**src/rtl/add_pkg.sv**
```systemverilog
// Shared definitions for the pipelined add/subtract unit: result flags,
// operation encoding, and helpers that turn WIDTH/CHUNK into a stage count.
package add_pkg;

    // Flags produced alongside the sum by the final stage
    typedef struct packed {
        logic co;
        logic ov;
        logic z;
    } flags_t;

    localparam logic OP_ADD = 1'b0;
    localparam logic OP_SUB = 1'b1;

    // Number of carry-pipelined stages; never below one so arrays stay sized
    function automatic int calc_stages(input int width, input int chunk);
        int n;
        if (chunk > 0) begin
            n = width / chunk;
        end else begin
            n = 1;
        end
        if (n < 1) begin
            n = 1;
        end
        return n;
    endfunction

    // WIDTH must split evenly into chunks no wider than the operand
    function automatic bit params_legal(input int width, input int chunk);
        return (chunk > 0) && (chunk <= width) && ((width % chunk) == 0);
    endfunction

endpackage

```
**src/rtl/add_chunk_stage.sv**
```systemverilog
// One CHUNK-bit slice of the carry-pipelined adder. Registers its partial
// sum, carry-out, the overflow flag of its MSB and the beat valid bit; all
// state holds while en is low (downstream stall).
module add_chunk_stage #(
    parameter int CHUNK = 4
) (
    input  logic             clk,
    input  logic             rst,
    input  logic             en,
    input  logic             prev_valid,
    input  logic [CHUNK-1:0] a,
    input  logic [CHUNK-1:0] b,
    input  logic             cin,
    output logic [CHUNK-1:0] sum_s,
    output logic [CHUNK-1:0] sum_r,
    output logic             co_r,
    output logic             ov_r,
    output logic             valid_r
);

    logic [CHUNK:0] total_s;
    logic           msb_cin_s;

    // Slice addition; carry into the MSB is recovered from the MSB sum bit
    always_comb begin
        total_s   = {1'b0, a} + {1'b0, b} + {{CHUNK{1'b0}}, cin};
        sum_s     = total_s[CHUNK-1:0];
        msb_cin_s = total_s[CHUNK-1] ^ a[CHUNK-1] ^ b[CHUNK-1];
    end

    // Slice result register with synchronous clear and stall hold
    always_ff @(posedge clk) begin
        if (rst) begin
            sum_r   <= '0;
            co_r    <= 1'b0;
            ov_r    <= 1'b0;
            valid_r <= 1'b0;
        end else if (en) begin
            sum_r   <= sum_s;
            co_r    <= total_s[CHUNK];
            ov_r    <= msb_cin_s ^ total_s[CHUNK];
            valid_r <= prev_valid;
        end
    end

endmodule

```
**src/rtl/add_pipe.sv**
```systemverilog
// WIDTH-bit add/subtract unit built from STAGES carry-pipelined CHUNK-bit
// slices. Operand chunks are skewed in, sum chunks de-skewed out, so one
// beat per cycle emerges with a fixed latency of STAGES cycles. A single
// global enable freezes the whole pipe while the consumer stalls.
module add_pipe
    import add_pkg::*;
#(
    parameter int WIDTH = 16,
    parameter int CHUNK = 4
) (
    input  logic             clk,
    input  logic             rst,
    input  logic             in_valid,
    output logic             in_ready,
    input  logic [WIDTH-1:0] A,
    input  logic [WIDTH-1:0] B,
    input  logic             CI,
    input  logic             sub,
    output logic             out_valid,
    input  logic             out_ready,
    output logic [WIDTH-1:0] S,
    output logic             CO,
    output logic             OV,
    output logic             Z
);

    localparam int STAGES = calc_stages(WIDTH, CHUNK);

    if (!params_legal(WIDTH, CHUNK)) begin : g_bad_params
        $error("add_pipe: WIDTH must be a non-zero multiple of CHUNK and CHUNK <= WIDTH");
    end

    logic             en_s;
    logic [WIDTH-1:0] beff_s;
    logic             ceff_s;
    logic [WIDTH-1:0] s_next_s;
    logic             z_r;
    flags_t           flags_s;

    logic [CHUNK-1:0] stage_sum_s   [STAGES];
    logic [CHUNK-1:0] stage_sum_r   [STAGES];
    logic             stage_co_r    [STAGES];
    logic             stage_ov_r    [STAGES];
    logic             stage_valid_r [STAGES];

    // Global stall, operand conditioning for subtract, and flag bundle
    always_comb begin
        in_ready = !stage_valid_r[STAGES-1] || out_ready;
        en_s     = in_ready;
        if (sub == OP_SUB) begin
            beff_s = ~B;
            ceff_s = ~CI;
        end else begin
            beff_s = B;
            ceff_s = CI;
        end
        flags_s.co = stage_co_r[STAGES-1];
        flags_s.ov = stage_ov_r[STAGES-1];
        flags_s.z  = z_r;
    end

    assign out_valid = stage_valid_r[STAGES-1];
    assign CO        = flags_s.co;
    assign OV        = flags_s.ov;
    assign Z         = flags_s.z;

    for (genvar j = 0; j < STAGES; j++) begin : g_chunk
        localparam int DEPTH = STAGES - 1 - j;

        logic [CHUNK-1:0] a_op_s;
        logic [CHUNK-1:0] b_op_s;
        logic             cin_s;
        logic             vld_s;

        if (j == 0) begin : g_head
            assign a_op_s = A[CHUNK-1:0];
            assign b_op_s = beff_s[CHUNK-1:0];
            assign cin_s  = ceff_s;
            assign vld_s  = in_valid;
        end else begin : g_skew
            logic [CHUNK-1:0] a_dly_r [j];
            logic [CHUNK-1:0] b_dly_r [j];

            // Delay this operand chunk so it meets the carry from below
            always_ff @(posedge clk) begin
                if (rst) begin
                    for (int k = 0; k < j; k++) begin
                        a_dly_r[k] <= '0;
                        b_dly_r[k] <= '0;
                    end
                end else if (en_s) begin
                    a_dly_r[0] <= A[j*CHUNK +: CHUNK];
                    b_dly_r[0] <= beff_s[j*CHUNK +: CHUNK];
                    for (int k = 1; k < j; k++) begin
                        a_dly_r[k] <= a_dly_r[k-1];
                        b_dly_r[k] <= b_dly_r[k-1];
                    end
                end
            end

            assign a_op_s = a_dly_r[j-1];
            assign b_op_s = b_dly_r[j-1];
            assign cin_s  = stage_co_r[j-1];
            assign vld_s  = stage_valid_r[j-1];
        end

        add_chunk_stage #(.CHUNK(CHUNK)) u_stage (
            .clk        (clk),
            .rst        (rst),
            .en         (en_s),
            .prev_valid (vld_s),
            .a          (a_op_s),
            .b          (b_op_s),
            .cin        (cin_s),
            .sum_s      (stage_sum_s[j]),
            .sum_r      (stage_sum_r[j]),
            .co_r       (stage_co_r[j]),
            .ov_r       (stage_ov_r[j]),
            .valid_r    (stage_valid_r[j])
        );

        if (DEPTH == 0) begin : g_top_chunk
            assign S[j*CHUNK +: CHUNK]        = stage_sum_r[j];
            assign s_next_s[j*CHUNK +: CHUNK] = stage_sum_s[j];
        end else begin : g_deskew
            logic [CHUNK-1:0] s_dly_r [DEPTH];

            // Hold finished low chunks until the top chunk catches up
            always_ff @(posedge clk) begin
                if (rst) begin
                    for (int k = 0; k < DEPTH; k++) begin
                        s_dly_r[k] <= '0;
                    end
                end else if (en_s) begin
                    s_dly_r[0] <= stage_sum_r[j];
                    for (int k = 1; k < DEPTH; k++) begin
                        s_dly_r[k] <= s_dly_r[k-1];
                    end
                end
            end

            assign S[j*CHUNK +: CHUNK] = s_dly_r[DEPTH-1];

            if (DEPTH == 1) begin : g_next_direct
                assign s_next_s[j*CHUNK +: CHUNK] = stage_sum_r[j];
            end else begin : g_next_chain
                assign s_next_s[j*CHUNK +: CHUNK] = s_dly_r[DEPTH-2];
            end
        end
    end

    // Zero flag registered together with the final sum chunk
    always_ff @(posedge clk) begin
        if (rst) begin
            z_r <= 1'b0;
        end else if (en_s) begin
            z_r <= (s_next_s == {WIDTH{1'b0}});
        end
    end

endmodule

```
**config.mk**
```make
export PLATFORM = asap7
export DESIGN_NAME = add_pipe
export DESIGN_NICKNAME = d
export VERILOG_FILES = /design/src/rtl/add_pkg.sv /design/src/rtl/add_chunk_stage.sv /design/src/rtl/add_pipe.sv
export SDC_FILE = /design/constraint.sdc
export NUM_CORES = 1
export LEC_CHECK = 0
export BUFFER_PORTS_ARGS = -buffer_cell BUFx2_ASAP7_75t_R
export CAP_MARGIN = 20
export CORE_ASPECT_RATIO = 0.6
export CORE_MARGIN = 0.75
export CORE_UTILIZATION = 45
export CORNER = BC
export CTS_BUF_LIST = BUFx2_ASAP7_75t_R
export CTS_CLUSTER_SIZE = 10
export DETAILED_ROUTE_END_ITERATION = 7
export GPL_ROUTABILITY_DRIVEN = 0
export PLACE_DENSITY = 0.67
export SLEW_MARGIN = 5
export SYNTH_ARGS = -nofsm -noshare
export SYNTH_HDL_FRONTEND = slang
export SYNTH_SLANG_ARGS = --single-unit
```
**constraint.sdc**
```tcl
# times in ps, capacitances in fF
create_clock -name clk -period 660 [get_ports clk]
set_input_delay 33 -clock clk [delete_from_list [all_inputs] [get_ports clk]]
set_output_delay 33 -clock clk [all_outputs]
set_load 3 [all_outputs]
```
After elaboration in Yosys (flattened, before gate mapping):

Memory sizes are Yosys's and may differ from the RTL's.
Index checks and enable logic that the tools add are counted.

* memories: 9
* flip-flop bits (word level): 26
* input port bits: 38
* RAM bits: 72
* output and inout bits: 21

Memory list
* g_chunk[0].g_deskew.s_dly_r: words 3, bits a word 4, read ports 3, clocked after Yosys merged registers in 0, wr ports 3, RTL line add_pipe.sv:126 `logic [CHUNK-1:0] s_dly_r [DEPTH];`
* g_chunk[3].g_skew.a_dly_r: words 3, bits a word 4, read ports 3, clocked after Yosys merged registers in 0, wr ports 3, RTL line add_pipe.sv:81 `logic [CHUNK-1:0] a_dly_r [j];`
* g_chunk[3].g_skew.b_dly_r: words 3, bits a word 4, read ports 3, clocked after Yosys merged registers in 0, wr ports 3, RTL line add_pipe.sv:82 `logic [CHUNK-1:0] b_dly_r [j];`
* g_chunk[1].g_deskew.s_dly_r: words 2, bits a word 4, read ports 2, clocked after Yosys merged registers in 0, wr ports 2, RTL line add_pipe.sv:126
* g_chunk[2].g_skew.a_dly_r: words 2, bits a word 4, read ports 2, clocked after Yosys merged registers in 0, wr ports 2, RTL line add_pipe.sv:81
* g_chunk[2].g_skew.b_dly_r: words 2, bits a word 4, read ports 2, clocked after Yosys merged registers in 0, wr ports 2, RTL line add_pipe.sv:82
* +3 memories

* mux-type cells: 28
* add/sub/neg operators: 8
* bitwise logic cells: 20
* reductions and logical operators: 6

Operators with widths (count)
* 4-bit 2-to-1 mux: 18
* 4-bit by 4-bit adder with 5-bit output: 4
* 5-bit by 1-bit adder with 5-bit output: 4
* 16-bit logical NOT: 1
* 16-bit 2-to-1 mux: 1
* 16-bit NOT: 1
* 1-bit bitwise OR: 15
* 4-bit OR reduction: 3
* 1-bit 2-to-1 mux: 9
* 1-bit XOR: 3
* 1-bit logical NOT: 1
* 1-bit logical OR: 1
* 1-bit NOT: 1

Depth between registers and ports, before layout:

Gate-level depths: netlist of the first run.

* depth after elaboration: 7
* depth in mapped cells: 10

Modules after synthesis:

From an unflattened synthesis of the first run, not the netlist that was laid out.

* cells, all modules: 560
* area, all modules: 72.098 µm²

Modules (own cells, without submodules)
* add_pipe: times used 1, cells each 334, area each 45.650 µm²
* add_chunk_stage (g_chunk[0].u_stage ...): times used 3, cells each 57, area each 6.590 µm²
* add_chunk_stage (g_chunk[3].u_stage): times used 1, cells each 55, area each 6.678 µm²

Least setup slack after synthesis of the first run:

Ideal clock, no wire load.

* path kind: input-to-reg
* start: input port sub
* end: register g_chunk[0].u_stage.sum_r[3]
* setup slack: 409.6 ps
* stages on the path: 10
* arrival time: 240.3 ps
* data required time: 649.9 ps
* library setup time: 10.1 ps
* buffers on the path: 2
* cells stage by stage: BUFx6f > BUFx6f > XNOR2x2 > FAx1 > MAJx2 > MAJx2 > INVx2 > FAx1 > OR2x2 > OA211x2

* word-level cells in the longest chain between the ends: 3
* elaborated cells between the ends (all ways): 4

Ends and longest elaborated chain
* from (decl): RTL line add_pipe.sv:18 `input logic sub,`
* 16-bit 2-to-1 mux: RTL line add_pipe.sv:50 `if (sub == OP_SUB) begin`
* 4-bit by 4-bit adder with 5-bit output: RTL line add_chunk_stage.sv:26 `total_s = {1'b0, a} + {1'b0, b} + {{CHUNK{1'b0}}, cin};`
* 5-bit by 1-bit adder with 5-bit output (*): RTL line add_chunk_stage.sv:26
* net g_chunk[0].u_stage.sum_s[3]: RTL line add_chunk_stage.sv:14 `output logic [CHUNK-1:0] sum_s,`
* to (signal assigned): RTL line add_chunk_stage.sv:39 `sum_r <= sum_s;`
* to (decl): RTL line add_chunk_stage.sv:15 `output logic [CHUNK-1:0] sum_r,`

Mark *: on every way through the listed nets, which the timed path passes. The rest lies on a longest branch.
A chain may end at the register's enable or synchronous reset.

Final worst setup path of the first run:

* start: register g_chunk[3].u_stage.valid_r
* end: output port in_ready

* word-level cells in the longest chain between the ends: 2

Ends and longest elaborated chain
* from (decl): RTL line add_chunk_stage.sv:18 `output logic valid_r`
* from (signal assigned): RTL line add_chunk_stage.sv:42 `valid_r <= prev_valid;`
* 1-bit logical NOT: RTL line add_pipe.sv:48 `in_ready = !stage_valid_r[STAGES-1] || out_ready;`
* 1-bit logical OR: RTL line add_pipe.sv:48
* to (decl): RTL line add_pipe.sv:14 `output logic in_ready,`

No other way between the ends.

==> results of run 1 <==
## synthesized netlist by cell type
cell	n	area [µm²]
BUFx4f	1	0.1166
OR2x2	12	1.050
BUFx6f	5	0.7290
NOR2x1	1	0.08748
XNOR2x1	1	0.1750
AND5x1	1	0.1166
FAx1	12	2.449
AND2x2	5	0.4374
BUFx2	23	1.677
NAND2x1	79	6.911
AO21x1	4	0.3499
MAJx2	8	1.050
INVx1	73	3.193
AND3x1	1	0.08748
XNOR2x2	18	2.887
DFFHQNx1	98	28.58
BUFx3	8	0.6998
XOR2x2	7	1.123
INVx2	2	0.1166
OR3x1	1	0.08748
AO33x2	1	0.1458
OA211x2	90	10.50
OAI22x1	2	0.2916
NOR2x2	1	0.1458
AOI21x1	2	0.2333
AND4x1	3	0.3062
BUFx12f	4	1.050
## worst paths after layout
check / startpoint / to / slack (ps)
setup / recovery: g_chunk[3].u_stage.valid_r / in_ready / 334
hold / removal: out_ready / g_chunk[2].u_stage.co_r / 4
setup reg to reg: g_chunk[3].u_stage.valid_r / Z / 335
hold reg to reg: g_chunk[1].u_stage.co_r / g_chunk[1].u_stage.co_r / 37
## per-stage QoR
stage | worst slack, ps | cell area, µm² | cells
after floorplan | 409.6 | 64.59 | 463
after global placement | 322.7 | 66.79 | 551
after detailed placement | 320.3 | 66.79 | 551
after CTS | 315.8 | 68.50 | 574
after global routing | 315.2 | 68.82 | 575
final | 333.8 | 68.82 | 575
## sequential cells by signal (all words and copies together) (netlist names)
name / flops
Z: 1
g_chunk.g_deskew.s_dly_r: 24
g_chunk.g_skew.a_dly_r: 24
g_chunk.g_skew.b_dly_r: 24
g_chunk.u_stage.co_r: 4
g_chunk.u_stage.ov_r: 1
g_chunk.u_stage.sum_r: 16
g_chunk.u_stage.valid_r: 4
## critical path: stages (launching register included)
cell and delay, ps:
DFFHQNx1 51, NOR2x2 38, INVx2 74, BUFx16f 36
BUFx2 23
## routing by layer
| metal | up-vias | part of all wire [%] | global-route usage [%] | wire, µm |
|---|---|---|---|---|
| M7 | - | 0 | 0 | 0 |
| M6 | 0 | 0 | 0 | 0 |
| M5 | 0 | 1.8 | 1.789 | 18 |
| M4 | 24 | 8.3 | 2.729 | 83 |
| M3 | 174 | 40 | 11.66 | 403 |
| M2 | 2110 | 50 | 19.16 | 497 |
| M1 | 1542 | - | - | - |
## logic make-up (layout without fill, tap and decap cells)
kind of cell | after synthesis | count (layout) | share of synthesized area, %
xor gates and xnor gates | 26 | 26 | 6.479
and+or+nand+nor | 104 | 104 | 14.29
AOI/OAI and AO/OA | 99 | 99 | 17.83
DFF | 98 | 98 | 44.24
buffers and inverters | 116 | 160 | 11.74
adders and majority gates | 20 | 20 | 5.418
## power breakdown
part | internal (mW) | leakage, nW | switching, mW
Clock | 0.0251 | 0.766 | 0.0778
Sequential | 0.248 | 15.9 | 0.0113
Combinational | 0.0514 | 28.9 | 0.0381
Total | 0.324 | 45.5 | 0.127
## layout make-up
cell class              instances  share of cell area [%]
clock buffers                   9                  0.9534
clock inverters                 7                  0.7839
inverters                      75                   4.809
multi-input cells             249                   41.31
flip-flops and latches         98                   41.53
well taps                      68                   2.881
repair buffers                 69                   7.733
## placed cells by master (no fill, tap or decap)
cell type / count
AND2x2: 5
AND3x1: 1
AND4x1: 3
AND5x1: 1
AO21x1: 4
AO33x2: 1
AOI21x1: 2
BUFx16f: 1
BUFx2: 74
BUFx3: 3
DFFHQNx1: 98
FAx1: 12
INVx1: 73
INVx2: 3
INVx3: 4
INVx4: 1
INVx5: 1
MAJx2: 8
NAND2x1: 79
NOR2x1: 1
NOR2x2: 1
OA211x2: 90
OAI22x1: 2
OR2x2: 12
OR3x1: 1
XNOR2x1: 1
XNOR2x2: 18
XOR2x2: 7
==> results.py, run 1 <==
metrics = {
    "synth": {
        "ys_types": 27,
        "synth_fp_nets": 513,
        "syn_area_um2": 64.59,
        "synthCells": 463,
        "postSynthAreaPerCell_um2": 0.1395,
        "synth.yosys.seq_area_share_pct": 44.24,
        "ys_ff_latch": 98,
        "ys_warn_count": 1,
    },
    "timing": {
        "holdWs_ps": 3.582,
        "rsz0062_at_grt": "false",
        "maxSlewViolCount": 0,
        "fmax_mhz": 3065,
        "post-route-period-util_pct": 49.43,
        "skew_ps": 5.547,
        "tns_ps": 0,
        "fin_crit_ps": 326.2,
        "final_hold_viol_count": 0,
        "finalSetupViolCount": 0,
        "worst_slew_pin_slew_ps": 184.0,
        "slew-limit-headroom_pct": 42.51,
    },
    "cells_and_area": {
        "drive_gt1_share_pct": 45.17,
        "multi_input_area_um2": 28.43,
        "seq_area_um2": 28.58,
        "final.fill_count": 723,
        "num-nets-final": 552,
        "syn_to_final_growth_pct": 6.547,
        "diodes": 0,
        "post-route-util_pct": 48.54,
    },
    "global_route": {
        "grt_pass1_vias": 3535,
        "grt_pass1_wl_um": 1682,
        "grtUsageTotal_pct": 7.185,
        "grt_overflow": 0,
        "grt_max_degree": 80,
    },
    "floorplan": {
        "die_h_um": 10.78,
        "rows": 34,
        "die_w_um": 16.97,
        "die_area_um2": 182.9,
        "ios": 59,
        "start_util_pct": 45.56,
        "fp.coreArea_um2": 141.8,
    },
    "detailed_routing": {
        "vias": 3850,
        "viasPerCell": 6.696,
        "drc": 0,
        "firstDrtPassIters": 4,
        "antenna_left": 0,
        "first_iter_violations": 128,
        "post_drt_wl_per_cell_um": 1.743,
        "routed_wirelength_um": 1002,
    },
    "hold_path": {
        "hp-class": "in2reg",
        "min_delay_path_depth": 3,
    },
    "power": {
        "ir_drop_mv": 1.492,
        "power_mw": 0.4513,
        "leakagePower_nw": 45.55,
        "power_density_nw_per_um2": 6559,
    },
    "run_status": {
        "outcome": "complete, no violations",
    },
    "clock_network": {
        "cts_setup_buffers": 0,
        "root_buffer": "BUFx2",
        "cts_num_sinks": 98,
        "htreeDepth": 3,
        "clockBufferDepth": 2,
        "clk_latency_ps": 52,
        "clk_pin_slew_ps": 35,
        "cts_resized": 0,
        "hold_buffers": 7,
        "numCtsBuffers": 9,
        "cts_tree": "done",
    },
    "critical_path": {
        "cp_data_arrival_time_ps": 293,
        "crit_fanout": 41,
        "path_class": "reg2out",
        "start_kind": "register",
        "reg2reg_depth": 6,
        "end_kind": "primary output",
        "cp_data_required_time_ps": 627,
    },
    "job": {
        "cap_viol_max_count": 0,
    },
    "placed_design": {
        "hpwl_um": 701.8,
        "portBuffers": 58,
    },
}
(Power assumes the default switching activity.)
==> run 2, diff against run 1 <==
==> constraint.sdc (replaced) <==
# times in ps, capacitances in fF
create_clock -name clk -period 320 [get_ports clk]
set_input_delay 16 -clock clk [delete_from_list [all_inputs] [get_ports clk]]
set_output_delay 16 -clock clk [all_outputs]
set_load 3 [all_outputs]
==> results.py, run 2 (synthesis results as in run 1) <==
metrics = {
    "timing": {
        "final_hold_viol_count": 0,
        "maxSlewViolCount": 0,
        "post-route-period-util_pct": 78.31,
        "fin_crit_ps": 250.6,
        "worst_slew_pin_slew_ps": 134.0,
        "tns_ps": 0,
        "slew-limit-headroom_pct": 58.12,
        "rsz0062_at_grt": "false",
        "finalSetupViolCount": 0,
        "skew_ps": 6.066,
        "fmax_mhz": 3991,
    },
    "detailed_routing": {
        "routed_wirelength_um": 990,
        "viasPerCell": 6.485,
        "antenna_left": 0,
        "firstDrtPassIters": 4,
        "first_iter_violations": 129,
        "vias": 3891,
        "post_drt_wl_per_cell_um": 1.650,
        "drc": 0,
    },
    "critical_path": {
        "end_kind": "register",
        "worstPathCellList": "INVx1 -> FAx1 -> MAJx2 -> MAJx2 -> INVx1 -> FAx1 -> AND3x1 -> AND4x1 -> AO33x2",
        "slowest_stage": "DFFHQNx1",
        "start_kind": "register",
        "path_class": "reg2reg",
        "cp_data_arrival_time_ps": 291,
        "max_stage_delay_ps": 44,
        "reg2reg_slack_ps": 69,
        "crit_fanout": 2,
        "cp_data_required_time_ps": 360,
    },
    "cells_and_area": {
        "diodes": 0,
        "num-nets-final": 577,
        "mostFrequentLayoutCells": "DFFHQNx1, BUFx2, OA211x2",
        "largestRegisters": "g_chunk.g_deskew.s_dly_r (24), g_chunk.g_skew.a_dly_r (24), g_chunk.g_skew.b_dly_r (24)",
        "drive_gt1_share_pct": 47.74,
        "syn_to_final_growth_pct": 9.391,
        "layout_commonest_cell": "DFFHQNx1",
        "final_area_um2": 70.65,
    },
    "floorplan": {
        "die_area_um2": 182.9,
        "die_w_um": 16.97,
        "ios": 59,
        "die_h_um": 10.78,
        "fp.coreArea_um2": 141.8,
        "rows": 34,
        "start_util_pct": 45.56,
    },
    "clock_network": {
        "clockBufferDepth": 2,
        "cts_num_sinks": 98,
        "clk_pin_slew_ps": 36,
        "cts_tree": "done",
        "htreeDepth": 3,
        "clk_latency_ps": 52,
        "cts_resized": 0,
        "numCtsBuffers": 9,
        "root_buffer": "BUFx2",
    },
    "power": {
        "leakagePower_nw": 46.69,
        "power_density_nw_per_um2": 13120,
        "ir_drop_mv": 3.479,
    },
    "global_route": {
        "use_m4_pct": 3.097,
        "gr-usage-m2_pct": 18.61,
        "m3_usage_pct": 11.35,
        "grt_pass1_vias": 3561,
        "grt_max_degree": 83,
        "grtUsageTotal_pct": 7.041,
        "grt_overflow": 0,
        "grt_pass1_wl_um": 1654,
        "grt_busiest_layer": "M2",
    },
    "run_status": {
        "outcome": "complete, no violations",
    },
    "hold_path": {
        "hp-class": "in2reg",
    },
    "job": {
        "cap_viol_max_count": 0,
    },
    "placed_design": {
        "postPlaceCellArea_um2": 67.35,
        "portBuffers": 58,
        "hpwl_um": 680.3,
    },
}
[run 2: cell count changes in the layout (fill, tap and decap cells not counted), sizes merged]
cell,change
BUF,+25
[run 2: metal layers]
| layer | up-vias | wire, µm | part of all wire (%) |
|---|---|---|---|
| M2 | 2127 | 499 | 50 |
| M3 | 150 | 399 | 40 |
| M5 | 0 | 18 | 1.8 |
| M1 | 1592 | - | - |
| M4 | 22 | 73 | 7.4 |
| M7 | - | 0 | 0 |
| M6 | 0 | 0 | 0 |
[run 2: worst max-delay path: cells and delay by family (launching register included)]
family | cells | cell delay (ps)
fa+ha+maj | 4 | 108
buf+inv | 2 | 22
compound gates | 1 | 22
flops | 1 | 44
simple gates | 2 | 45
[run 2: worst paths after layout]
check / to / startpoint / cells after the start
max: Z / g_chunk[2].u_stage.co_r / 9
min: g_chunk[1].g_skew.b_dly_r[0][1] / B[5] / 4
max reg2reg: Z / g_chunk[2].u_stage.co_r / 9
min reg2reg: g_chunk[2].u_stage.co_r / g_chunk[2].u_stage.co_r / 1
[run 2: through the flow]
stage / instances / setup slack [ps] / util [%] / hold slack [ps] / power [mW]
2_1_floorplan: 463 / 79.61 / - / 10.73 / 0.7085
3_3_place_gp: 554 / 72.11 / 47.50 / 28.09 / 0.7323
3_5_place_dp: 554 / 67.76 / 47.50 / 28.25 / 0.7333
4_1_cts: 597 / 71.21 / 49.68 / 0.1714 / 0.9301
5_1_grt: 600 / 62.53 / 49.84 / 0.3944 / 0.9550
6_report: 600 / 69.41 / 49.84 / 2.511 / 0.9268
[run 2: area by class of cell]
| cell class | instances | area, µm² |
|---|---|---|
| tap | 68 | 1.983 |
| sequential | 98 | 28.58 |
| clock inverter | 7 | 0.4666 |
| multi-input combinational | 249 | 28.43 |
| fill | 701 | 71.12 |
| inverter | 75 | 3.310 |
| timing repair buffer | 94 | 7.232 |
| clock buffer | 9 | 0.6561 |
[run 2: power by group]
group	leakage [nW]	switching (mW)	internal, mW
clock	0.685	0.155	0.0486
sequential	15.9	0.0227	0.510
combinational	30.1	0.0798	0.111
[run 2: timing repair]
action                                  in CTS  in global routing
hold buffers                                27                  3
endpoints found under the hold margin       20                  3
endpoints found under the setup margin       0                  0
setup buffers                                0                  0
==> run 3, diff against run 2 <==
--- a/config.mk
+++ b/config.mk
@@ -15,7 +15,7 @@
 export CTS_CLUSTER_SIZE = 10
 export DETAILED_ROUTE_END_ITERATION = 7
 export GPL_ROUTABILITY_DRIVEN = 0
-export PLACE_DENSITY = 0.67
+export PLACE_DENSITY = 0.69
 export SLEW_MARGIN = 5
 export SYNTH_ARGS = -nofsm -noshare
 export SYNTH_HDL_FRONTEND = slang
==> constraint.sdc (replaced) <==
# times in ps, capacitances in fF
create_clock -name clk -period 230 [get_ports clk]
set_input_delay 11.5 -clock clk [delete_from_list [all_inputs] [get_ports clk]]
set_output_delay 11.5 -clock clk [all_outputs]
set_load 3 [all_outputs]
==> results.py, run 3 (synthesis results as in run 1) <==
metrics = {
    "cells_and_area": {
        "layout_commonest_cell": "BUFx2",
        "diodes": 0,
        "largestRegisters": "g_chunk.g_deskew.s_dly_r (24), g_chunk.g_skew.a_dly_r (24), g_chunk.g_skew.b_dly_r (24)",
        "num-nets-final": 596,
        "mostFrequentLayoutCells": "BUFx2, DFFHQNx1, OA211x2",
        "syn_to_final_growth_pct": 11.63,
        "final_area_um2": 72.10,
        "drive_gt1_share_pct": 49.91,
    },
    "floorplan": {
        "ios": 59,
        "die_w_um": 16.97,
        "die_h_um": 10.78,
        "die_area_um2": 182.9,
        "rows": 34,
        "start_util_pct": 45.56,
        "fp.coreArea_um2": 141.8,
    },
    "power": {
        "power_mw": 1.301,
        "sequentialPowerShare_pct": 57.1,
        "power.share.clock_pct": 22.0,
        "p_sw_share_pct": 27.68,
        "leakagePower_nw": 47.87,
        "p_int_mw": 0.9407,
        "power_density_nw_per_um2": 18040,
        "switching_power_mw": 0.3601,
        "ir_drop_mv": 6.266,
        "p_comb_share_pct": 20.9,
    },
    "clock_network": {
        "numCtsBuffers": 9,
        "root_buffer": "BUFx2",
        "htreeDepth": 3,
        "cts_num_sinks": 98,
        "cts_tree": "done",
        "clockBufferDepth": 2,
        "clk_latency_ps": 51,
        "clk_pin_slew_ps": 33,
    },
    "critical_path": {
        "cp_data_required_time_ps": 270,
        "cp_data_arrival_time_ps": 276,
        "worstPathCellList": "INVx1 -> FAx1 -> MAJx2 -> MAJx2 -> INVx2 -> FAx1 -> AND3x1 -> AND4x1 -> AO33x2",
        "start_kind": "register",
        "slowest_stage": "DFFHQNx1",
        "crit_fanout": 2,
        "cp_num_buf_inv": 2,
        "path_delay_family": "adder cells",
        "path_class": "reg2reg",
        "end_kind": "register",
        "max_stage_delay_ps": 43,
    },
    "run_status": {
        "violations": "negative setup slack",
        "outcome": "finished, violations left",
    },
    "timing": {
        "final_hold_viol_count": 0,
        "fin_ws_ps": -6.011,
        "worst_slew_pin_slew_ps": 120.4,
        "skew_ps": 4.723,
        "post-route-period-util_pct": 102.6,
        "maxSlewViolCount": 0,
        "slew-limit-headroom_pct": 62.37,
        "finalSetupViolCount": 1,
        "rsz0062_at_grt": "true",
        "fin_crit_ps": 236.0,
        "fmax_mhz": 4237,
    },
    "detailed_routing": {
        "firstDrtPassIters": 4,
        "vias": 3933,
        "routed_wirelength_um": 1014,
        "drc": 0,
        "viasPerCell": 6.354,
        "antenna_left": 0,
        "post_drt_wl_per_cell_um": 1.638,
        "first_iter_violations": 136,
    },
    "placed_design": {
        "hpwl_um": 717.5,
        "portBuffers": 58,
        "postPlaceCellArea_um2": 67.94,
    },
    "global_route": {
        "grt_max_degree": 83,
        "grt_pass1_vias": 3658,
        "grt_pass1_wl_um": 1715,
        "use_m4_pct": 2.816,
        "grtUsageTotal_pct": 7.353,
        "grt_overflow": 0,
        "m3_usage_pct": 11.84,
        "gr-usage-m2_pct": 19.77,
        "grt_busiest_layer": "M2",
    },
    "hold_path": {
        "hp-class": "in2reg",
    },
    "job": {
        "cap_viol_max_count": 0,
    },
}
-- run 3: changes by cell type in the layout (fill, tap and decap cells not counted), sizes merged --
cell | before | now
INV | 82 | 81
BUF | 103 | 123
-- run 3: per-layer routing --
layer / wire length, µm / up-vias
M7: 0 / -
M6: 0 / 0
M5: 18 / 0
M4: 85 / 25
M3: 416 / 184
M2: 493 / 2093
M1: - / 1631
-- run 3: worst paths after layout --
check                                        startpoint                         endpoint  slack [ps]  cells after the start
worst max-delay path            g_chunk[2].u_stage.co_r                                Z          -6                      9
worst min-delay path                              B[10]  g_chunk[2].g_skew.b_dly_r[0][2]           3                      4
worst max register to register  g_chunk[2].u_stage.co_r                                Z          -6                      9
worst min register to register  g_chunk[1].u_stage.co_r          g_chunk[1].u_stage.co_r          37                      1
-- run 3: area by class of cell --
class | count | area, µm²
clock inverter | 6 | 0.4082
tap | 68 | 1.983
timing repair buffer | 113 | 8.631
clock buffer | 10 | 0.7290
fill | 711 | 69.68
multi-input combinational | 249 | 28.43
inverter | 75 | 3.339
sequential | 98 | 28.58
-- run 3: worst min-delay path, delay by kind of cell --
| family | cells | cell delay (ps) |
|---|---|---|
| compound gates | 1 | 23 |
| xor+xnor | 1 | 17 |
| buf+inv | 1 | 10 |
| simple gates | 1 | 5 |
-- run 3: power groups by stage --
| stage | clock network (mW) | logic, mW | registers, mW |
|---|---|---|---|
| final | 0.286 | 0.272 | 0.742 |
| after floorplan | 0 | 0.223 | 0.763 |
| after global placement | 0 | 0.256 | 0.766 |
| after CTS | 0.290 | 0.270 | 0.743 |
| after detailed placement | 0 | 0.258 | 0.767 |
| after global routing | 0.310 | 0.287 | 0.746 |
-- run 3: per-stage QoR --
step | utilization, % | worst slack, ps | setup TNS, ps | hold slack (ps) | instances
floorplan | - | -5.020 | -5.020 | 6.234 | 463
global placement | 47.92 | -1.192 | -1.192 | 23.71 | 562
detailed placement | 47.92 | -6.730 | -6.730 | 23.86 | 562
CTS | 50.39 | -5.834 | -5.834 | 0.005898 | 610
global route | 50.85 | -15.65 | -15.65 | 0.2538 | 619
finish | 50.85 | -6.011 | -6.011 | 3.451 | 619
-- run 3: repair_timing --
action | in CTS | in global routing
setup buffers | 1 | 0
pin swaps | 2 | 0
hold buffers | 31 | 9
setup endpoints to repair | 1 | 1
hold endpoints to repair | 25 | 9
resized for setup | 1 | 0
